## src/rtl/mat_vec_engine.sv

```systemverilog
// mat_vec_engine: fetches a vector and ROWS matrix rows from word-wide memory,
// then runs ROWS parallel MACs over COLS cycles with optional accumulation.
module mat_vec_engine #(
    parameter int DATA_W = 8,
    parameter int ROWS = 8,
    parameter int COLS = 8,
    parameter int ACC_W = 24,
    parameter int ADDR_W = 32,
    localparam int IW = ROWS > 1 ? $clog2(ROWS) : 1
) (
    input  logic                     clk,
    input  logic                     rst,
    input  logic                     start,
    input  logic [ADDR_W-1:0]        base_addr,
    input  logic                     acc_mode,
    output logic                     busy,
    output logic                     done,
    output logic                     mem_read,
    output logic [ADDR_W-1:0]        mem_address,
    input  logic                     mem_waitrequest,
    input  logic [COLS*DATA_W-1:0]   mem_readdata,
    input  logic                     mem_readdatavalid,
    input  logic [IW-1:0]            res_idx,
    output logic [ACC_W-1:0]         res_data
);
    localparam int KW = $clog2(ROWS + 1);
    localparam int CW = COLS > 1 ? $clog2(COLS) : 1;

    typedef enum logic [1:0] {IDLE, FETCH, CALC, DONE} state_t;

    state_t state, state_n;
    logic [ADDR_W-1:0] base;
    logic [KW-1:0] k;
    logic [CW-1:0] c;
    logic pend, got;
    logic [COLS*DATA_W-1:0] vec;
    logic [COLS*DATA_W-1:0] row [ROWS];
    logic [ACC_W-1:0] acc [ROWS];
    logic [2*DATA_W-1:0] prod [ROWS];

    assign got = state == FETCH && pend && mem_readdatavalid;

    always_ff @(posedge clk)
        state <= rst ? IDLE : state_n;

    always_comb
        state_n = (state == IDLE && start) ? FETCH :
                  (got && k == KW'(ROWS)) ? CALC :
                  (state == CALC && c == CW'(COLS - 1)) ? DONE :
                  (state == DONE) ? IDLE : state;

    always_comb begin
        busy = state != IDLE;
        done = state == DONE;
    end

    // full-width product so the ACC_W cast only zero-extends or truncates
    always_comb
        for (int r = 0; r < ROWS; r++)
            prod[r] = {{DATA_W{1'b0}}, row[r][c*DATA_W +: DATA_W]} * {{DATA_W{1'b0}}, vec[c*DATA_W +: DATA_W]};

    always_comb
        res_data = (int'(res_idx) < ROWS) ? acc[res_idx] : '0;

    always_ff @(posedge clk) begin
        if (rst) begin
            mem_read <= 1'b0;
            mem_address <= '0;
            base <= '0;
            k <= '0;
            c <= '0;
            pend <= 1'b0;
            vec <= '0;
            for (int r = 0; r < ROWS; r++) begin
                row[r] <= '0;
                acc[r] <= '0;
            end
        end else begin
            if (state == IDLE && start) begin
                base <= base_addr;
                k <= '0;
                c <= '0;
                mem_read <= 1'b1;
                mem_address <= base_addr;
                if (!acc_mode)
                    for (int r = 0; r < ROWS; r++)
                        acc[r] <= '0;
            end
            if (state == FETCH && mem_read && !mem_waitrequest) begin
                mem_read <= 1'b0;
                pend <= 1'b1;
            end
            if (got) begin
                pend <= 1'b0;
                if (k == '0)
                    vec <= mem_readdata;
                for (int r = 0; r < ROWS; r++)
                    if (k == KW'(r + 1))
                        row[r] <= mem_readdata;
                if (k != KW'(ROWS)) begin
                    k <= k + KW'(1);
                    mem_read <= 1'b1;
                    mem_address <= base + ADDR_W'(k) + ADDR_W'(1);
                end
            end
            if (state == CALC) begin
                c <= c + CW'(1);
                for (int r = 0; r < ROWS; r++)
                    acc[r] <= acc[r] + ACC_W'(prod[r]);
            end
        end
    end
endmodule

```

## config.mk

```make
export PLATFORM = asap7
export DESIGN_NAME = mat_vec_engine
export DESIGN_NICKNAME = d
export VERILOG_FILES = /design/src/rtl/mat_vec_engine.sv
export SDC_FILE = /design/constraint.sdc
export NUM_CORES = 2
export LEC_CHECK = 0
export BUFFER_PORTS_ARGS = -buffer_cell BUFx4_ASAP7_75t_R
export CELL_PAD_IN_SITES_DETAIL_PLACEMENT = 0
export CELL_PAD_IN_SITES_GLOBAL_PLACEMENT = 1
export CORE_MARGIN = 0.75
export CORE_UTILIZATION = 51
export CORNER = WC
export DETAILED_ROUTE_END_ITERATION = 10
export PLACE_DENSITY_LB_ADDON = 0.1
export SLEW_MARGIN = 10
export SYNTH_ARGS = -nofsm -noshare
export SYNTH_HDL_FRONTEND = slang
export SYNTH_SLANG_ARGS = --single-unit
export TNS_END_PERCENT = 100
```

## constraint.sdc

```tcl
# times in ps, capacitances in fF
create_clock -name clk -period 2520 [get_ports clk]
set_input_delay 504 -clock clk [delete_from_list [all_inputs] [get_ports clk]]
set_output_delay 504 -clock clk [all_outputs]
set_load 10 [all_outputs]
```

---- After elaboration in Yosys (flattened, before gate mapping) ----
Memory sizes are Yosys's and may differ from the RTL's.
Index checks and enable logic that the tools add are counted.
storage, ports and cells
  flip-flop bits (word level) ............. 139
  latch bits .............................. 0
  memory bits (writable) .................. 704
  ROM bits ................................ 0
  input bits .............................. 105
  output and inout bits ................... 59
  word-level logic and storage cells ...... 175
  memories ................................ 2
cells by class
  add/sub/neg operators ................... 12
  multiply operators ...................... 8
  divide/modulo/power cells ............... 0
  order comparisons ....................... 0
  equal/unequal tests ..................... 13
  shift-type cells ........................ 9
  multiplexer cells ....................... 81
  bitwise gates (word level) .............. 24
  reduce and logical (&&, ||, !) cells .... 17
memory list
  memory  words  bits a word  read ports  clocked after memory_dff  wr ports  line  source
  row     8      64           8           0                         8         37    logic [COLS*DATA_W-1:0] row [ROWS];
  acc     8      24           9           0                         8         38    logic [ACC_W-1:0] acc [ROWS];
operators by type and width
  cell                     count
  $shiftx A64 B7 Y8        9
  $mux W64                 8
  $mux W24                 16
  $add A24 B16 Y24         8
  $mul A8 B8 Y16           8
  $mux W32                 3
  $mux W1                  46
  $add A32 B1 Y32 const B  1
  $add A32 B4 Y32          1
  $or A1 B1 Y1             24
  $eq A4 B3 Y1 const B     4
  $mux W4                  3
  $eq A4 B2 Y1 const B     2
  $logic_and A1 B1 Y1      7
  $mux W2                  3
  $mux W3                  2
  $add A4 B1 Y4 const B    1
  $eq A2 B2 Y1 const B     2
  $eq A4 B1 Y1 const B     1
  $eq A4 B4 Y1 const B     1
  $logic_not A4 Y1         1
  $ne A4 B4 Y1 const B     1
  $reduce_bool A2 Y1       2
  $reduce_bool A4 Y1       1
  other kinds (8)          9

---- Longest topological paths before layout ----
  depth in word-level cells ............... 7
  gate-level depth with buffers ........... 39
  depth with buffers taken out ............ 28

---- Least setup slack after synthesis ----
Ideal clock, no wire load.
  path kind ............................... register -> register
  start ................................... register c[0]
  end ..................................... memory acc[5][23]
  arrival ................................. 1814.0 ps
  required time ........................... 2509.9 ps
  setup slack ............................. 695.9 ps
  stages on the path, launching flop included .. 37
  clock period less this slack ............ 1824.1 ps
  cells stage by stage .................... DFFHQNx1 -> BUFx2 -> BUFx4f -> BUFx3 -> BUFx3 -> BUFx3 -> BUFx3 -> BUFx2 -> BUFx2 -> BUFx2 -> BUFx2 -> NAND2x1 -> OA211x2 -> OR3x1 -> OA21x2 -> BUFx2 -> AND2x2 -> FAx1 -> INVx1 -> FAx1 -> XOR2x2 -> FAx1 -> INVx1 -> FAx1 -> MAJx2 -> MAJx2 -> MAJx2 -> MAJx2 -> MAJx2 -> MAJx2 -> MAJx2 -> OAI21x1 -> AND4x1 -> OAI22x1 -> OR4x1 -> OA211x2 -> OR3x1
RTL lines
  element                   line  source
  start: declaration        34    logic [CW-1:0] c;
  start signal: assignment  107   c <= c + CW'(1);
  end: declaration          38

==> reports/results.ini <==
[floorplan]
die-area_um2 = 1930
initial_utilization_pct = 51.2
die_w_um = 44.0
dieHeight_um = 44.0
core_um2 = 1800
num_rows = 157
ios = 164

[clock_tree]
cts_inserted_buffers = 52
clk_pin_slew_ps = 25
cts_buffer_depth = 3
clk_latency_ps = 169
cts_tree = built
cts_sinks = 843
cts-resized-gates = 0
cts_setup_buffers = 0
h-tree-depth = 2
cts_root_buffer = BUFx8
cts_hold_buf = 0

[worst_setup_path]
worstSetupPathType = flop to flop
critPathRequiredTime_ps = 2662
crit_path_end_kind = flop
critPathArrivalTime_ps = 2133
worstPathMaxFanout = 48
cp-start-kind = flop
worstSetupStartpoint = c[1]$_SDFFE_PP0P_
worstReg2RegStart = c[1]$_SDFFE_PP0P_
r2r.worst_path.cells = 26

[synth]
yosys.area_share.simple_pct = 18.5
synth_comb_area_leader = compound AO/OA/AOI/OAI gates
synth_seq_area_share_pct = 26.7
ys_seq_elements = 843
avgSynthCellArea_um2 = 0.122
synth-main-ff-cell = DFFHQNx1
synth_xor_area_share_pct = 7.33
netlist_area_um2 = 921
synth_cell_types = 41
async_flop_share_pct = 0
synth-compound-area-share_pct = 26.4
synth_fp_nets = 8058
synthAdderAreaFrac_pct = 10.1
ys_warn_count = 1
synthCells = 7572

[finish]
antenna_cells = 0
syn_to_final_growth_pct = 0.0522
stdcell_area_um2 = 921
fin_nets = 7519
drive_above_1_share_pct = 37.1
final_common_cell = INVx1
final_cell_mix = 875 x INVx1, 840 x DFFHQNx1, 773 x NAND2x1, 565 x OA21x2, 542 x OA211x2

[sta]
fin_setup_tns_ps = 0
hold_ws_ps = 77.0
finalWorstPathRequiredPeriod_ps = 1991
max_freq_mhz = 502
maxSlewViolCount = 0
setup_viol = 0
worstMarginPinSlew_ps = 288
hold_viol = 0
relSlewSlack_pct = 9.87
fin_skew_ps = 24.9
min_period_over_period_pct = 79.0
rsz0062_at_grt = no

[routing]
ant_nets = 0
drtIter0Drc = 1317
vias = 62200
drt_first_pass_iters = 4
route.detailed.drc = 0
avgRoutedWirePerCell_um = 2.95
viasPerCell = 8.32
drt-total-wl_um = 22000

[worst_hold_path]
hold_start = acc[4][2]$_SDFFCE_PN0P_
hold_depth = 1
min_path_type = flop to flop

[global_route]
first_global_vias = 55300
grt_overflow_total = 0
grt_max_degree = 92
grt_pass1_wl_um = 32700
track_usage_pct = 13.4

[place]
hpwl_um = 15600
gp_congestion = 0.586
place.port_buffers = 163
place_area_um2 = 896

[power]
p_per_area_nw_per_um2 = 707
peakVddDrop_v = 0.000624
p_leak_nw = 14200

[status]
status = finished clean

[job]
max_cap_viol_count = 0

## metrics by stage
stage	worst slack (ps)	std cells	util [%]	power (mW)
finish	529	7468	51.2	0.652
global placement	562	7368	49.8	0.390
global route	457	7468	51.2	0.666
floorplan	696	7572	-	0.376
CTS	538	7464	51.2	0.655
detailed placement	557	7368	49.8	0.390
## layer usage
metal	up-vias	global-route usage [%]	wire length [um]
M1	22900	-	-
M2	36200	32.0	8610
M3	2845	28.5	11200
M4	260	2.75	1820
M5	0	1.66	378
M6	0	0	0
M7	-	0	0
## path summary, 6_finish.rpt
check                                                end  slack [ps]
worst max-delay path            acc[1][21]$_SDFFCE_PN0P_         529
worst min-delay path             acc[4][2]$_SDFFCE_PN0P_          77
worst max register to register  acc[1][21]$_SDFFCE_PN0P_         529
worst min register to register   acc[4][2]$_SDFFCE_PN0P_          77
## where the power goes
group	total [mW]	internal (mW)	switching, mW
logic	0.0589	0.0164	0.0309
registers	0.320	0.316	0.00211
clock network	0.273	0.149	0.123
## synth_stat cells (2+ instances only)
master | n | area, um^2
AND2x2 | 423 | 37.0
NAND3x1 | 7 | 1.12
OAI22x1 | 55 | 8.02
BUFx3 | 9 | 0.787
OR3x1 | 188 | 16.4
MAJx2 | 113 | 14.8
OA22x2 | 9 | 1.31
OA33x2 | 2 | 0.292
AOI21x1 | 48 | 5.60
AO33x2 | 6 | 0.875
AND5x1 | 4 | 0.467
DFFHQNx1 | 843 | 246
OA222x2 | 3 | 0.525
AO221x1 | 22 | 3.21
XNOR2x2 | 325 | 52.1
AND3x1 | 112 | 9.80
OR2x2 | 155 | 13.6
AOI211x1 | 32 | 5.60
FAx1 | 381 | 77.8
INVx1 | 882 | 38.6
OA211x2 | 542 | 63.2
NOR2x1 | 169 | 14.8
AO211x2 | 3 | 0.700
AO22x1 | 12 | 1.57
OA31x2 | 5 | 1.09
OR5x1 | 7 | 0.816
OA221x2 | 2 | 0.467
BUFx2 | 846 | 61.7
OA21x2 | 565 | 57.7
AO32x1 | 83 | 9.68
NAND2x1 | 773 | 67.6
AO21x1 | 250 | 21.9
AND4x1 | 37 | 3.78
AOI22x1 | 6 | 0.875
XOR2x2 | 96 | 15.4
OR4x1 | 27 | 2.76
NOR3x1 | 13 | 2.08
AO31x2 | 5 | 1.17
OAI21x1 | 510 | 59.5
## area by class of cell
type | count | area [um^2]
fill | 9494 | 878
timing repair buffer | 263 | 26.5
inverter | 883 | 38.9
multi-input combinational | 4990 | 574
sequential | 843 | 246
clock inverter | 16 | 2.89
clock buffer | 80 | 21.9
tap | 393 | 11.5
## flip-flops by register name, indices dropped and copies added, names as in the netlist
| name | flops |
|---|---|
| acc | 192 |
| base | 32 |
| c | 3 |
| k | 4 |
| mem_address | 32 |
| mem_read | 1 |
| pend | 1 |
| row | 512 |
| state | 2 |
| vec | 64 |
## kinds of logic (layout without fill, tap and decap cells)
| logic type | Yosys count | after routing |
|---|---|---|
| buffers and inverters | 1739 | 1242 |
| XOR/XNOR | 421 | 421 |
| flip-flops | 843 | 843 |
| AO/OA/AOI/OAI | 2160 | 2160 |
| adder cells (fa/ha/maj) | 494 | 494 |
| AND/OR/NAND/NOR | 1915 | 1915 |
## worst max-delay path: stages, from the launching register on
cell and delay [ps]:
DFFHQNx3 187, INVx4 110, BUFx5 100, OA211x2 88, OR3x1 50, AND2x2 71, BUFx5 97, NAND2x1 65
FAx1 107, FAx1 77, INVx1 33, FAx1 63, INVx1 29, FAx1 181, NAND2x1 40, AND2x2 43
OA21x2 35, AO221x1 60, AND5x1 43, OR3x1 41, OR4x1 70, MAJx2 50, AO22x1 46, AO32x1 68
AND3x1 50, AND4x1 35, OR3x1 42
Note: power is estimated with default switching activity, not from simulation.
